File: src/rtl/pwm_pkg.sv
// pwm_pkg: shared width, period constant and controller state encoding
// for the PWM ramp controller slice.
package pwm_pkg;

   localparam int DUTY_W_DFLT = 12;
   localparam int PERIOD_MAX  = (1 << DUTY_W_DFLT) - 1;

   typedef enum logic [1:0] {
      IDLE,
      RAMP,
      DECEL,
      DEAD
   } state_e;

endpackage

File: src/rtl/pwm_period_timer.sv
// pwm_period_timer: free-running period counter shared in phase with the
// PWM driver, period tick and ramp-update strobe.
module pwm_period_timer
   import pwm_pkg::*;
#(
   parameter int DUTY_W   = DUTY_W_DFLT,
   parameter int RAMP_DIV = 4
) (
   input  logic CLK,
   input  logic RST,
   output logic tick_o,
   output logic upd_o
);

   localparam int PW = (RAMP_DIV > 1) ? $clog2(RAMP_DIV) : 1;
   localparam logic [DUTY_W-1:0] CNT_MAX = '1;
   localparam logic [PW-1:0]     PRE_MAX = PW'(RAMP_DIV - 1);

   logic [DUTY_W-1:0] cnt_q, cnt_d;
   logic [PW-1:0]     pre_q, pre_d;

   assign tick_o = ~RST & (cnt_q == CNT_MAX);
   assign upd_o  = tick_o & (pre_q == PRE_MAX);

   always_comb begin
      cnt_d = cnt_q + DUTY_W'(1);
      pre_d = pre_q;
      if (tick_o) begin
         pre_d = (pre_q == PRE_MAX) ? '0 : pre_q + PW'(1);
      end
   end

   always_ff @(posedge CLK) begin
      if (RST) begin
         cnt_q <= '0;
         pre_q <= '0;
      end else begin
         cnt_q <= cnt_d;
         pre_q <= pre_d;
      end
   end

endmodule

File: src/rtl/pwm_ramp_ctrl.sv
// pwm_ramp_ctrl: period-aligned duty ramping with reversal dead time.
// Optional emergency stop input under PWM_RAMP_ESTOP_EN.
module pwm_ramp_ctrl
   import pwm_pkg::*;
#(
   parameter int DUTY_W           = DUTY_W_DFLT,
   parameter int STEP             = 16,
   parameter int RAMP_DIV         = 4,
   parameter int DEADTIME_PERIODS = 8
) (
   input  logic              CLK,
   input  logic              RST,
`ifdef PWM_RAMP_ESTOP_EN
   input  logic              ESTOP,
`endif
   input  logic              CMD_VALID,
   output logic              CMD_READY,
   input  logic [DUTY_W-1:0] CMD_DUTY,
   input  logic              CMD_DIR,
   output logic [DUTY_W-1:0] DUTY_CYC,
   output logic              DIR,
   output logic              PERIOD_TICK,
   output logic              BUSY,
   output logic              DONE
);

   localparam int DW = $clog2(DEADTIME_PERIODS + 1);
   localparam logic [DUTY_W:0] STEP_X  = (DUTY_W + 1)'(STEP);
   localparam logic [DW-1:0]   DEAD_LD = DW'(DEADTIME_PERIODS);

   state_e            state_q, state_d;
   logic [DUTY_W-1:0] duty_q, duty_d;
   logic [DUTY_W-1:0] tgt_q, tgt_d;
   logic [DUTY_W-1:0] pend_q, pend_d;
   logic [DW-1:0]     dead_q, dead_d;
   logic              dir_q, dir_d;
   logic              tdir_q, tdir_d;
   logic              done_q, done_d;
   logic [DUTY_W-1:0] nxt;
   logic              tick, upd, accept, estop;

   pwm_period_timer #(
      .DUTY_W  (DUTY_W),
      .RAMP_DIV(RAMP_DIV)
   ) u_timer (
      .CLK   (CLK),
      .RST   (RST),
      .tick_o(tick),
      .upd_o (upd)
   );

`ifdef PWM_RAMP_ESTOP_EN
   assign estop = ESTOP;
`else
   assign estop = 1'b0;
`endif

   // Saturating step at DUTY_W+1 bits: never overshoots tgt, never wraps.
   function automatic logic [DUTY_W-1:0] step_to(
      input logic [DUTY_W-1:0] cur,
      input logic [DUTY_W-1:0] tgt
   );
      logic [DUTY_W:0] c, t;
      c = {1'b0, cur};
      t = {1'b0, tgt};
      if (c < t) begin
         step_to = (c + STEP_X >= t) ? tgt : cur + STEP_X[DUTY_W-1:0];
      end else begin
         step_to = (c <= t + STEP_X) ? tgt : cur - STEP_X[DUTY_W-1:0];
      end
   endfunction

   assign nxt = step_to(duty_q, (state_q == DECEL) ? '0 : tgt_q);

   assign CMD_READY = ~RST & ~estop &
                      ((state_q == IDLE) | (state_q == RAMP));
   assign accept    = CMD_VALID & CMD_READY;

   always_comb begin
      state_d = state_q;
      duty_d  = duty_q;
      tgt_d   = tgt_q;
      pend_d  = pend_q;
      dead_d  = dead_q;
      dir_d   = dir_q;
      tdir_d  = tdir_q;
      done_d  = 1'b0;
      unique case (state_q)
         IDLE, RAMP: begin
            if (accept) begin
               tdir_d = CMD_DIR;
               if (CMD_DIR == dir_q || duty_q == '0) begin
                  tgt_d = CMD_DUTY;
                  if (CMD_DUTY == duty_q) begin
                     state_d = IDLE;
                     done_d  = 1'b1;
                  end else begin
                     state_d = RAMP;
                  end
               end else begin
                  pend_d  = CMD_DUTY;
                  state_d = DECEL;
               end
            end else begin
               // Direction only changes at a boundary while duty is zero.
               if (tick && duty_q == '0) begin
                  dir_d = tdir_q;
               end
               if (upd && state_q == RAMP) begin
                  duty_d = nxt;
                  if (nxt == tgt_q) begin
                     state_d = IDLE;
                     done_d  = 1'b1;
                  end
               end
            end
         end
         DECEL: begin
            if (upd) begin
               duty_d = nxt;
               if (nxt == '0) begin
                  dead_d  = DEAD_LD;
                  state_d = DEAD;
               end
            end
         end
         DEAD: begin
            if (tick) begin
               if (dead_q <= DW'(1)) begin
                  dead_d = '0;
                  dir_d  = tdir_q;
                  tgt_d  = pend_q;
                  if (pend_q == '0) begin
                     state_d = IDLE;
                     done_d  = 1'b1;
                  end else begin
                     state_d = RAMP;
                  end
               end else begin
                  dead_d = dead_q - DW'(1);
               end
            end
         end
         default: state_d = IDLE;
      endcase
      if (estop) begin
         state_d = IDLE;
         duty_d  = '0;
         tgt_d   = '0;
         pend_d  = '0;
         dead_d  = '0;
         tdir_d  = dir_q;
         dir_d   = dir_q;
         done_d  = 1'b0;
      end
   end

   always_ff @(posedge CLK) begin
      if (RST) begin
         state_q <= IDLE;
         duty_q  <= '0;
         tgt_q   <= '0;
         pend_q  <= '0;
         dead_q  <= '0;
         dir_q   <= 1'b0;
         tdir_q  <= 1'b0;
         done_q  <= 1'b0;
      end else begin
         state_q <= state_d;
         duty_q  <= duty_d;
         tgt_q   <= tgt_d;
         pend_q  <= pend_d;
         dead_q  <= dead_d;
         dir_q   <= dir_d;
         tdir_q  <= tdir_d;
         done_q  <= done_d;
      end
   end

   assign DUTY_CYC    = duty_q;
   assign DIR         = dir_q;
   assign DONE        = done_q;
   assign BUSY        = (state_q != IDLE);
   assign PERIOD_TICK = tick;

endmodule

File: config.mk
export PLATFORM = ihp-sg13g2
export DESIGN_NAME = pwm_ramp_ctrl
export DESIGN_NICKNAME = d
export VERILOG_FILES = /design/src/rtl/pwm_pkg.sv /design/src/rtl/pwm_period_timer.sv /design/src/rtl/pwm_ramp_ctrl.sv
export SDC_FILE = /design/constraint.sdc
export NUM_CORES = 1
export LEC_CHECK = 0
export BUFFER_PORTS_ARGS = -buffer_cell sg13g2_buf_2
export CORE_ASPECT_RATIO = 0.5
export CORE_MARGIN = 22
export CORE_UTILIZATION = 50
export CTS_BUF_LIST = sg13g2_buf_8
export CTS_CLUSTER_DIAMETER = 40
export DETAILED_ROUTE_END_ITERATION = 10
export PLACE_DENSITY = 0.78
export SLEW_MARGIN = 0
export SYNTH_ARGS = -nofsm -noshare
export SYNTH_HDL_FRONTEND = slang
export SYNTH_HIERARCHICAL = 1
export SYNTH_SLANG_ARGS = --single-unit
File: constraint.sdc
create_clock -name CLK -period 3.8 [get_ports CLK]
set_clock_uncertainty 0.05 [all_clocks]
set_input_delay 0.19 -clock CLK [delete_from_list [all_inputs] [get_ports CLK]]
set_output_delay 0.19 -clock CLK [all_outputs]
set_load 0.01 [all_outputs]
# ---- Yosys cells after proc, flatten, opt, wreduce, memory -nomap -nowiden
# Cells that the tools add are included.
# W data, S select, Z words.
dict set report classes {
  mux 44
  magnitude_cmp 4
  eq_ne 19
  reduce_logical 19
  n_addsub 7
  bitwise 7
}
# op count
set ops {}
lappend ops {{$mux W12} 11}
lappend ops {{$pmux W12 S2} 2}
lappend ops {{$logic_not A12 Y1} 3}
lappend ops {{$add A12 B5 Y13 const B} 2}
lappend ops {{$eq A12 B12 Y1} 2}
lappend ops {{$mux W2} 9}
lappend ops {{$mux W4} 4}
lappend ops {{$ne A2 B2 Y1 const B} 8}
lappend ops {{$mux W1} 14}
lappend ops {{$ge A13 B12 Y1} 1}
lappend ops {{$le A12 B13 Y1} 1}
lappend ops {{$add A12 B1 Y12 const B} 1}
lappend ops {{$add A12 B5 Y12 const B} 1}
lappend ops {{$eq A12 B12 Y1 const B} 1}
lappend ops {{$lt A12 B12 Y1} 1}
lappend ops {{$sub A12 B5 Y12 const B} 1}
lappend ops {{$reduce_and A5 Y1} 2}
lappend ops {{$pmux W4 S2} 1}
lappend ops {{$reduce_and A4 Y1} 2}
lappend ops {{$reduce_bool A2 Y1} 4}
lappend ops {{$eq A2 B2 Y1 const B} 3}
lappend ops {{$ne A3 B3 Y1 const B} 2}
lappend ops {{$pmux W2 S3} 1}
lappend ops {{$reduce_and A6 Y1} 1}
lappend ops {{16 further kinds} 22}
dict set report word_totals {
  wordCells 110
  register_bits 59
  inputBits 16
}

# ---- Longest topological paths before layout
# Gate-level depths: netlist of the first run.
dict set report depth {
  ltp_word 11
  mapped_depth 16
  ltp_nobuf 12
}

# ---- By module
# Netlist of the first run, hierarchy kept.
# mod instances seq_area_each_um2 cells_per_inst area_per_inst_um2
set by_module_without_submodules {}
lappend by_module_without_submodules {pwm_ramp_ctrl 1 2204.5 661 8245.6}
lappend by_module_without_submodules {pwm_period_timer 1 685.8 76 1319.1}

# ---- Worst setup path before layout of the first run
# Ideal clock, no wire load.
dict set report synth_path {
  path_kind {flip-flop to flip-flop}
  from {register tgt_q[7]}
  to {register done_q, in the netlist DONE}
  required_time_ps 3612
  slack_ps 1527
  n_path_buf 3
  setup_ps 138
  stages_incl_launch_ff 15
  t_arrival_ps 2085
  path_cell_list {dfrbpq_1 -> buf_8 -> and4_1 -> buf_8 -> nand3_1 -> a221oi_1 -> nand2_1 -> a221oi_1 -> buf_2 -> mux2_1 -> a221oi_1 -> and4_1 -> nand4_1 -> or4_1 -> a221oi_1}
}
dict set report synth_via {
  elab_chain_cells 10
  word_cells_on_any_way 13
  cone_classes {add/sub (1); order compare (3); eq/ne (1); mux (8)}
}
# element line
set synth_lines {}
lappend synth_lines {{start, declared} pwm_ramp_ctrl.sv:33} ;# logic [DUTY_W-1:0] tgt_q, tgt_d;
lappend synth_lines {{start signal, assigned} pwm_ramp_ctrl.sv:171} ;# tgt_q <= tgt_d;
lappend synth_lines {{$mux W12} pwm_ramp_ctrl.sv:73} ;# assign nxt = step_to(duty_q, (state_q == DECEL) ? '0 : tgt_q);
lappend synth_lines {{$add A12 B5 Y13} pwm_ramp_ctrl.sv:69} ;# step_to = (c <= t + STEP_X) ? tgt : cur - STEP_X[DUTY_W-1:0];
lappend synth_lines {{$le A12 B13 Y1} pwm_ramp_ctrl.sv:69}
lappend synth_lines {{$mux W12} pwm_ramp_ctrl.sv:69}
lappend synth_lines {{$mux W12} pwm_ramp_ctrl.sv:66} ;# if (c < t) begin
lappend synth_lines {{$eq A12 B12 Y1 (*)} pwm_ramp_ctrl.sv:111} ;# if (nxt == tgt_q) begin
lappend synth_lines {{$mux W1 (*)} pwm_ramp_ctrl.sv:111}
lappend synth_lines {{$mux W1 (*)} pwm_ramp_ctrl.sv:109} ;# if (upd && state_q == RAMP) begin
lappend synth_lines {{$mux W1 (*)} pwm_ramp_ctrl.sv:90} ;# if (accept) begin
lappend synth_lines {{$pmux W1 S2 (*)} pwm_ramp_ctrl.sv:88} ;# unique case (state_q)
lappend synth_lines {{end signal, assigned} pwm_ramp_ctrl.sv:176} ;# done_q <= done_d;
lappend synth_lines {{end, declared} pwm_ramp_ctrl.sv:38} ;# logic done_q, done_d;
# Every way passes the cells marked *; elsewhere a longest branch is shown, timed or not.
# A chain may end at the register's enable or synchronous reset.

# ---- Final worst setup path of the first run
dict set report layout_path {
  from {register state_q[0]}
  to {register done_q, in the netlist DONE}
}
dict set report layout_via {
  elab_chain_cells 11
  word_cells_on_any_way 22
  cone_classes {add/sub (1); order compare (3); eq/ne (4); mux (8); bitwise (3); reduce/logical (3)}
}
# element line
set layout_lines {}
lappend layout_lines {{start, declared} pwm_ramp_ctrl.sv:31} ;# state_e state_q, state_d;
lappend layout_lines {{start signal, assigned} pwm_ramp_ctrl.sv:169} ;# state_q <= state_d;
lappend layout_lines {{$eq A2 B2 Y1} pwm_ramp_ctrl.sv:73}
lappend layout_lines {{$mux W12} pwm_ramp_ctrl.sv:73}
lappend layout_lines {{$add A12 B5 Y13} pwm_ramp_ctrl.sv:69}
lappend layout_lines {{$le A12 B13 Y1} pwm_ramp_ctrl.sv:69}
lappend layout_lines {{$mux W12} pwm_ramp_ctrl.sv:69}
lappend layout_lines {{$mux W12} pwm_ramp_ctrl.sv:66}
lappend layout_lines {{$eq A12 B12 Y1} pwm_ramp_ctrl.sv:111}
lappend layout_lines {{$mux W1} pwm_ramp_ctrl.sv:111}
lappend layout_lines {{$mux W1} pwm_ramp_ctrl.sv:109}
lappend layout_lines {{$mux W1} pwm_ramp_ctrl.sv:90}
lappend layout_lines {{$pmux W1 S2 (*)} pwm_ramp_ctrl.sv:88}
# Marks and branches as above.

==> results of run 1 <==
==> per-stage QoR <==
stage               instance area [um^2]  cells  hold WS (ns)
finish                             10300    842         0.113
global route                       10300    842        0.0870
CTS                                10300    842        0.0927
detailed placement                  9890    820         0.256
global placement                    9890    820         0.242
floorplan                           9980    794         0.233
==> cell families after synthesis <==
family          count (synthesis)  synth area share [%]
buf+inv                        96                  10.3
other cells                     2                 0.152
flops                          59                  30.2
xor+xnor                       29                  4.40
compound gates                184                  19.2
simple gates                  354                  33.3
mux                            13                  2.47
==> critical path: stages (launching register included) <==
cell and delay, ns:
dfrbpq_1 0.21, nand2b_1 0.19, buf_1 0.21, buf_1 0.19
nand2_1 0.10, o21ai_1 0.11, nand4_1 0.19, and4_1 0.15
o21ai_1 0.23, buf_1 0.23, a221oi_1 0.12, a221oi_1 0.20
and4_1 0.21, nand4_1 0.17, or4_1 0.24, a221oi_1 0.13
==> cell type report <==
type | count | area, um^2
Fill cell | 1092 | 8150
Multi-Input combinational cell | 580 | 5680
Sequential cell | 59 | 2890
Timing Repair Buffer | 92 | 726
Tie cell | 59 | 428
Clock buffer | 17 | 401
Inverter | 30 | 163
Clock inverter | 5 | 27.2
==> cells in the final DEF (no fill, tap or decap), types with 23 or more instances in the layout <==
cell type,instances
buf_1,60
o21ai_1,49
a22oi_1,23
nand3_1,31
inv_1,35
a21oi_1,85
dfrbpq_1,59
nor2_1,67
tiehi,59
buf_2,32
nand2_1,112
==> path summary, 6_finish.rpt <==
check,from,to,slack (ns),depth (start not counted)
worst max-delay path,state_q[0],DONE,0.76,15
worst min-delay path,CMD_DUTY[2],pend_q[2],0.11,3
worst max register to register,state_q[0],DONE,0.76,15
worst min register to register,DUTY_CYC[7],DUTY_CYC[7],0.26,2
==> per-layer routing <==
metal   vias to the layer above  track usage (%)
Metal2                     2522             20.1
Metal1                     2770                -
Metal4                       12            0.120
Metal3                      257             13.1
Metal5                        -                0
==> registers in the layout, indices dropped and copies added, names as in the netlist, 2 cells and up <==
name and count:
DUTY_CYC 12, dead_q 4, pend_q 12, state_q 2, tgt_q 12, u_timer/cnt_q 12, u_timer/pre_q 2
==> power groups by stage <==
| stage | combinational [W] | clock (W) | sequential [W] |
|---|---|---|---|
| after floorplan | 0.000125 | 0 | 0.000865 |
| after global placement | 0.000155 | 0 | 0.000869 |
| after detailed placement | 0.000156 | 0 | 0.000870 |
| after CTS | 0.000157 | 0.000516 | 0.000862 |
| after global routing | 0.000175 | 0.000539 | 0.000863 |
| final | 0.000162 | 0.000511 | 0.000863 |
==> flow_metrics.env, run 1 <==
export IMPL_cts_resized=0
export IMPL_area_growth_pct=7.83
export IMPL_hold_viol_final=0
export IMPL_crit_type="reg -> reg"
export IMPL_cts_setup_buffers=0
export IMPL_start_kind="flop"
export IMPL_status="complete, but fails checks"
export IMPL_combPwrFrac_pct=10.6
export IMPL_drv_fanout=1
export IMPL_die_y_um=142
export IMPL_ys_warn_count=4
export IMPL_vias=5561
export IMPL_grt_pass1_wl_mm=32.6
export IMPL_drt_initial_drc_count=464
export IMPL_via_per_inst=6.60
export IMPL_finalPower_w=0.00154
export IMPL_crit_arrival_ns=3.08
export IMPL_utilization_pct=55.9
export IMPL_grt_usage_pct=8.08
export IMPL_p_sw_share_pct=19.1
export IMPL_hold_path_class="in -> reg"
export IMPL_peakVddDrop_mv=10.6
export IMPL_grt_remaining_overflow=0
export IMPL_finalCriticalPeriod_ns=3.04
export IMPL_internal_power_w=0.00124
export IMPL_drc=0
export IMPL_pwr_share_seq_pct=56.2
export IMPL_crit_path_end_kind="flop"
export IMPL_power_density_mw_per_mm2=149
export IMPL_clockBufferDepth=2
export IMPL_yosysMostFrequentCell="nand2_1"
export IMPL_synth_top_area_cell="dfrbpq_1"
export IMPL_cts_tree="built"
export IMPL_path_max_fanout=8
export IMPL_synth_top_cell_area_share_pct=30.2
export IMPL_cp_required_ns=3.83
export IMPL_antenna_cells=0
export IMPL_violations="fanout limit"
export IMPL_dr_pass1_iters=5
export IMPL_drv_slew=0
export IMPL_io_pins=33
export IMPL_pre_cts_ws_ns=0.877
export IMPL_synth_seq_cells=59
export IMPL_drt_wl_total_mm=20.9
export IMPL_synth_area_leaders="dfrbpq_1, nand2_1, a21oi_1"
export IMPL_power_switching_w=0.000294
export IMPL_start_util_pct=51.8
export IMPL_cts_made_buffers=17
export IMPL_max_slew_margin_pct=77.2
export IMPL_tightest_slew_ns=0.572
export IMPL_row_count=25
export IMPL_grt_pass1_vias=5254
export IMPL_antenna_found_initial=0
export IMPL_tap_cell_count=0
export IMPL_dieWidth_um=240
export IMPL_routed_wl_metal3_mm=9.39
export IMPL_fmax_ghz=0.329
export IMPL_finalSetupTns_ns=0
export IMPL_core_area_mm2=0.0185
export IMPL_yosysSeqAreaShare_pct=30.2
export IMPL_routed_top_layer="Metal5"
export IMPL_postCtsHoldBufs=0
export IMPL_setup_violations=0
export IMPL_wl_per_cell_um=24.8
export IMPL_drive_above_1_share_pct=7.84
export IMPL_wl_metal2_mm=10.1
export IMPL_syn_inst=737
export IMPL_routabilityCongestion=0.555
export IMPL_synth_ff_type="dfrbpq_1"
export IMPL_die_area_mm2=0.0340
export IMPL_grt_max_degree=17
export IMPL_avgSynthCellArea_um2=13.0
export IMPL_clk_pin_slew_ns=0.03
export IMPL_root_buffer="buf_8"
export IMPL_p_clk_share_pct=33.3
export IMPL_synth_area_mm2=0.00957
export IMPL_drv_cap=0
export IMPL_dpl_hpwl_mm=16.9
export IMPL_ant_nets=0
export IMPL_wl_metal4_mm=1.33
export IMPL_clock_sinks=59
export IMPL_final_nets=855
export IMPL_period_share_pct=80.1
export IMPL_clk_latency_ns=0.23
export IMPL_synth_cell_types=36
export IMPL_rsz0062_at_grt="no"
export IMPL_final_setup_worst_slack_ns=0.756
export IMPL_h_tree_depth=4
export IMPL_numPortBuffers=32
export IMPL_power_leakage_nw=544
export IMPL_synth_common_cells="nand2_1, a21oi_1, nor2_1, dfrbpq_1, o21ai_1"
Note: power is estimated with default switching activity, not from simulation.
==> inputs of run 2 (changes only) <==
--- a/config.mk
+++ b/config.mk
@@ -12,7 +12,7 @@
 export CTS_BUF_LIST = sg13g2_buf_8
 export CTS_CLUSTER_DIAMETER = 40
 export DETAILED_ROUTE_END_ITERATION = 10
-export PLACE_DENSITY = 0.78
+export PLACE_DENSITY = 0.81
 export SLEW_MARGIN = 0
 export SYNTH_ARGS = -nofsm -noshare
 export SYNTH_HDL_FRONTEND = slang
==> constraint.sdc (replaced) <==
create_clock -name CLK -period 2.48 [get_ports CLK]
set_clock_uncertainty 0.05 [all_clocks]
set_input_delay 0.124 -clock CLK [delete_from_list [all_inputs] [get_ports CLK]]
set_output_delay 0.124 -clock CLK [all_outputs]
set_load 0.01 [all_outputs]
==> flow_metrics.env, run 2 (synthesis results as in run 1) <==
export IMPL_status="complete, but fails checks"
export IMPL_dieWidth_um=240
export IMPL_crit_path_end_kind="flop"
export IMPL_clockBufferDepth=2
export IMPL_drv_cap=0
export IMPL_die_area_mm2=0.0340
export IMPL_start_kind="flop"
export IMPL_area_growth_pct=20.1
export IMPL_cpPeakStageDelay_ns=0.24
export IMPL_vias=6285
export IMPL_clock_sinks=59
export IMPL_h_tree_depth=4
export IMPL_tap_cell_count=0
export IMPL_clk_latency_ns=0.23
export IMPL_setup_violations=5
export IMPL_core_area_mm2=0.0185
export IMPL_hold_path_class="in -> reg"
export IMPL_dpl_hpwl_mm=19.0
export IMPL_cts_made_buffers=17
export IMPL_grt_remaining_overflow=0
export IMPL_nFillCells=1017
export IMPL_drv_fanout=1
export IMPL_numPortBuffers=32
export IMPL_final_common_cell="buf_1"
export IMPL_busiest_layer="Metal2"
export IMPL_routabilityCongestion=0.582
export IMPL_pre_cts_ws_ns=-0.0946
export IMPL_crit_arrival_ns=2.62
export IMPL_utilization_pct=62.2
export IMPL_stdcell_count=961
export IMPL_hold_viol_final=0
export IMPL_period_share_pct=104
export IMPL_cp_required_ns=2.51
export IMPL_grt_use_metal3_pct=14.1
export IMPL_grt_usage_pct=9.12
export IMPL_ant_nets=0
export IMPL_drive_above_1_share_pct=13.1
export IMPL_rsz0062_at_grt="yes"
export IMPL_max_slew_margin_pct=85.5
export IMPL_gr_usage_metal4_pct=0.413
export IMPL_postCtsHoldBufs=0
export IMPL_via_per_inst=6.54
export IMPL_tightest_slew_ns=0.363
export IMPL_antenna_found_initial=0
export IMPL_fmax_ghz=0.387
export IMPL_peakVddDrop_mv=4.15
export IMPL_path_max_fanout=6
export IMPL_io_pins=33
export IMPL_grt_max_degree=17
export IMPL_wl_per_cell_um=25.3
export IMPL_crit_path_cell_trace="inv_1, buf_2, nor4_1, nor3_2, a22oi_1, nand4_1, a21o_1, buf_1, a21oi_1, or4_1, and4_1, nand4_1, or4_1, a221oi_1"
export IMPL_finalPower_w=0.00241
export IMPL_power_leakage_nw=491
export IMPL_dp_cells=904
export IMPL_drt_wl_total_mm=24.3
export IMPL_final_nets=974
export IMPL_cts_tree="built"
export IMPL_grt_pass1_wl_mm=36.2
export IMPL_row_count=25
export IMPL_crit_type="reg -> reg"
export IMPL_clk_pin_slew_ns=0.03
export IMPL_violations="fanout limit, setup timing"
export IMPL_final_setup_worst_slack_ns=-0.104
export IMPL_finalSetupTns_ns=-0.242
export IMPL_antenna_cells=0
export IMPL_die_y_um=142
export IMPL_final_cell_mix="buf_1, nand2_1, a21oi_1, nor2_1, tiehi"
export IMPL_dr_pass1_iters=5
export IMPL_metal2_usage_pct=23.1
export IMPL_drt_initial_drc_count=667
export IMPL_power_density_mw_per_mm2=210
export IMPL_drc=0
export IMPL_grt_pass1_vias=5683
export IMPL_cp_slowest_cell="or4_1"
export IMPL_root_buffer="buf_8"
export IMPL_drv_slew=0
export IMPL_start_util_pct=51.8
export IMPL_finalCriticalPeriod_ns=2.58
[run 2: cell count changes in the layout (fill, tap and decap cells not counted), moves of 3 or more]
cell,before,now
dfrbpq_1,59,50
nor2_1,67,63
buf_2,32,53
nand2b_2,0,3
buf_1,60,141
buf_4,0,10
buf_8,17,24
nand2b_1,17,14
nor2_2,2,6
dfrbpq_2,0,9
[run 2: metrics by stage]
step,area [um^2],hold slack [ns]
floorplan,9980,0.180
global placement,10600,0.253
detailed placement,10600,0.260
CTS,11100,0.0442
global route,11500,0.0340
finish,11500,0.0534
[run 2: cell type report]
type / count / area [um^2] / area share, %
Multi-Input combinational cell: 580 / 5750 / 50.0
Clock inverter: 5 / 27.2 / 0.237
Clock buffer: 17 / 401 / 3.49
Inverter: 30 / 163 / 1.42
Timing Repair Buffer: 211 / 1810 / 15.8
Sequential cell: 59 / 2910 / 25.3
Tie cell: 59 / 428 / 3.73
[run 2: path summary, 6_finish.rpt]
path	start	to	slack, ns	depth (start not counted)
setup / recovery	tgt_q[8]	DONE	-0.10	14
hold / removal	CMD_DUTY[2]	pend_q[2]	0.05	3
setup reg to reg	tgt_q[8]	DONE	-0.10	14
hold reg to reg	u_timer/cnt_q[0]	u_timer/cnt_q[0]	0.26	1
[run 2: where the power goes]
| group | switching, W | total [W] | internal, W |
|---|---|---|---|
| clock | 0.000281 | 0.000784 | 0.000503 |
| sequential | 0.0000129 | 0.00132 | 0.00131 |
| combinational | 0.000182 | 0.000308 | 0.000125 |
[run 2: repair_timing]
action                     CTS  global route
pin swaps                   11            35
setup endpoints to repair    6             6
resized for setup           11            34
setup buffers               12            23
[run 2: metal layers]
metal	up-vias	share of wire, %	wire length, um
Metal5	-	0.76	184
Metal4	23	9.5	2300
Metal3	386	43	10400
Metal2	2864	47	11400
Metal1	3012	-	-
[run 2: critical path, delay by kind of cell, from the launching register on]
family / cells / cell delay [ns]
DFF: 1 / 0.20
AOI/OAI and AO/OA: 4 / 0.58
and+or+nand+nor: 7 / 1.25
buffers and inverters: 3 / 0.37
==> inputs of run 3 (changes only) <==
--- a/config.mk
+++ b/config.mk
@@ -5,6 +5,7 @@
 export SDC_FILE = /design/constraint.sdc
 export NUM_CORES = 1
 export LEC_CHECK = 0
+export ABC_AREA = 1
 export BUFFER_PORTS_ARGS = -buffer_cell sg13g2_buf_2
 export CORE_ASPECT_RATIO = 0.5
 export CORE_MARGIN = 22
==> flow_metrics.env, run 3 <==
export IMPL_drv_cap=0
export IMPL_drt_wl_total_mm=22.0
export IMPL_ant_nets=0
export IMPL_yosysSeqAreaShare_pct=33.6
export IMPL_peakVddDrop_mv=5.04
export IMPL_violations="fanout limit, setup timing"
export IMPL_timing_rr_start="state_q[1]"
export IMPL_status="complete, but fails checks"
export IMPL_hold_path_class="in -> reg"
export IMPL_synth_top_area_cell="dfrbpq_1"
export IMPL_crit_type="reg -> reg"
export IMPL_finalCriticalPeriod_ns=2.64
export IMPL_synth_ff_type="dfrbpq_1"
export IMPL_setup_violations=7
export IMPL_start_util_pct=51.2
export IMPL_row_count=24
export IMPL_final_setup_worst_slack_ns=-0.164
export IMPL_drv_fanout=1
export IMPL_synth_seq_cells=59
export IMPL_syn_inst=735
export IMPL_power_density_mw_per_mm2=251
export IMPL_fmax_ghz=0.378
export IMPL_synth_top_cell_area_share_pct=33.6
export IMPL_fin_area_mm2=0.0112
export IMPL_finalSetupTns_ns=-0.831
export IMPL_clk_pin_slew_ns=0.03
export IMPL_synth_area_mm2=0.00861
export IMPL_antenna_cells=0
export IMPL_clockBufferDepth=2
export IMPL_grt_max_degree=17
export IMPL_utilization_pct=66.6
export IMPL_cp_required_ns=2.54
export IMPL_crit_path_end_kind="flop"
export IMPL_crit_arrival_ns=2.70
export IMPL_die_area_mm2=0.0314
export IMPL_dpl_hpwl_mm=16.4
export IMPL_synth_area_leaders="dfrbpq_1, nand2_1, nand3_1"
export IMPL_grt_remaining_overflow=0
export IMPL_drive_above_1_share_pct=20.7
export IMPL_area_growth_pct=30.0
export IMPL_nFillCells=859
export IMPL_wl_per_cell_um=22.6
export IMPL_synth_common_cells="nand2_1, inv_1, nand3_1, nor2_1, a21oi_1"
export IMPL_tap_cell_count=0
export IMPL_root_buffer="buf_8"
export IMPL_hold_viol_final=0
export IMPL_drv_slew=0
export IMPL_place_area_mm2=0.00996
export IMPL_die_y_um=137
export IMPL_drt_initial_drc_count=390
export IMPL_yosysMostFrequentCell="nand2_1"
export IMPL_vias=5619
export IMPL_final_nets=984
export IMPL_crit_start="state_q[1]"
export IMPL_cts_made_buffers=17
export IMPL_final_common_cell="buf_1"
export IMPL_dieWidth_um=230
export IMPL_tightest_slew_ns=0.501
export IMPL_start_kind="flop"
export IMPL_final_cell_mix="buf_1, nand2_1, inv_1, nand3_1, nand2_2"
export IMPL_grt_usage_pct=9.20
export IMPL_ys_warn_count=4
export IMPL_core_area_mm2=0.0168
export IMPL_max_slew_margin_pct=80.0
export IMPL_dr_pass1_iters=5
export IMPL_multi_input_area_mm2=0.00505
export IMPL_clk_latency_ns=0.23
export IMPL_power_leakage_nw=421
export IMPL_drc=0
export IMPL_stdcell_count=971
export IMPL_cts_tree="built"
export IMPL_via_per_inst=5.79
export IMPL_grt_pass1_wl_mm=33.0
export IMPL_routabilityCongestion=0.554
export IMPL_synth_cell_types=32
export IMPL_min_from="CMD_DIR"
export IMPL_avgSynthCellArea_um2=11.7
export IMPL_clock_sinks=59
export IMPL_path_max_fanout=6
export IMPL_register_area_mm2=0.00289
export IMPL_postCtsHoldBufs=0
export IMPL_antenna_found_initial=0
export IMPL_grt_pass1_vias=5371
export IMPL_rsz0062_at_grt="yes"
export IMPL_io_pins=33
export IMPL_numPortBuffers=32
export IMPL_dp_cells=905
export IMPL_h_tree_depth=4
export IMPL_period_share_pct=107
==> run 3: final cells by class <==
cell class	instances	area share, %
Timing Repair Buffer	196	16.5
Inverter	95	4.89
Multi-Input combinational cell	540	45.1
Clock inverter	5	0.243
Clock buffer	17	3.58
Tie cell	59	3.82
Sequential cell	59	25.8
==> run 3: timing repair <==
item | in CTS | in global routing
cloned | 0 | 0
setup buffers | 32 | 24
setup endpoints to repair | 7 | 30
endpoints found under the hold margin | 0 | 0
pin swaps | 17 | 42
gates resized for setup | 35 | 70
==> run 3: worst max-delay path, cell delays in order, from the launching register on <==
cell	delay, ns
dfrbpq_2	0.19
buf_8	0.08
inv_8	0.02
nor2_2	0.05
buf_1	0.09
buf_8	0.09
nor2_1	0.19
inv_2	0.15
nor2_2	0.10
nand2_2	0.06
o21ai_1	0.10
a21oi_2	0.12
nand2_2	0.05
nand2_2	0.08
buf_8	0.09
buf_8	0.07
nand3_1	0.05
nand3_1	0.12
nand2_1	0.07
nand3_1	0.10
nor2_2	0.07
nand3_1	0.14
buf_1	0.11
a21oi_2	0.08
nand2_2	0.07
nand2_2	0.03
nor2b_2	0.09
==> run 3: worst paths after layout <==
check                     end  slack, ns  cells past startpoint
min reg2reg  u_timer/cnt_q[0]       0.25                      1
min                    tdir_q       0.04                      3
max                state_q[0]      -0.16                     26
max reg2reg        state_q[0]      -0.16                     26
==> run 3: cells by family after synthesis <==
family          count (synthesis)  synth area share, %
buf+inv                       134                 10.6
flops                          59                 33.6
simple gates                  387                 37.4
other cells                     2                0.169
compound gates                129                 14.1
xor+xnor                       24                 4.05
==> run 3: through the flow <==
step	power [W]	setup slack, ns	hold slack [ns]
2_1_floorplan	0.00167	0.276	0.133
3_3_place_gp	0.00186	-0.0856	0.227
3_5_place_dp	0.00187	-0.179	0.249
4_1_cts	0.00272	-0.0250	0.0204
5_1_grt	0.00291	-0.322	0.0197
6_report	0.00281	-0.164	0.0406
==> run 3: per-layer routing <==
metal / vias up / routed length [um] / track usage (%)
Metal2: 2410 / 10100 / 21.8
Metal1: 2834 / - / -
Metal3: 361 / 9480 / 14.9
Metal4: 14 / 2130 / 0.707
Metal5: - / 238 / 0.234
==> run 3: power by group <==
part,switching (W),total [W],internal [W]
logic,0.000390,0.000682,0.000291
clock network,0.000287,0.000790,0.000503
registers,0.0000162,0.00133,0.00132
total,0.000693,0.00281,0.00211
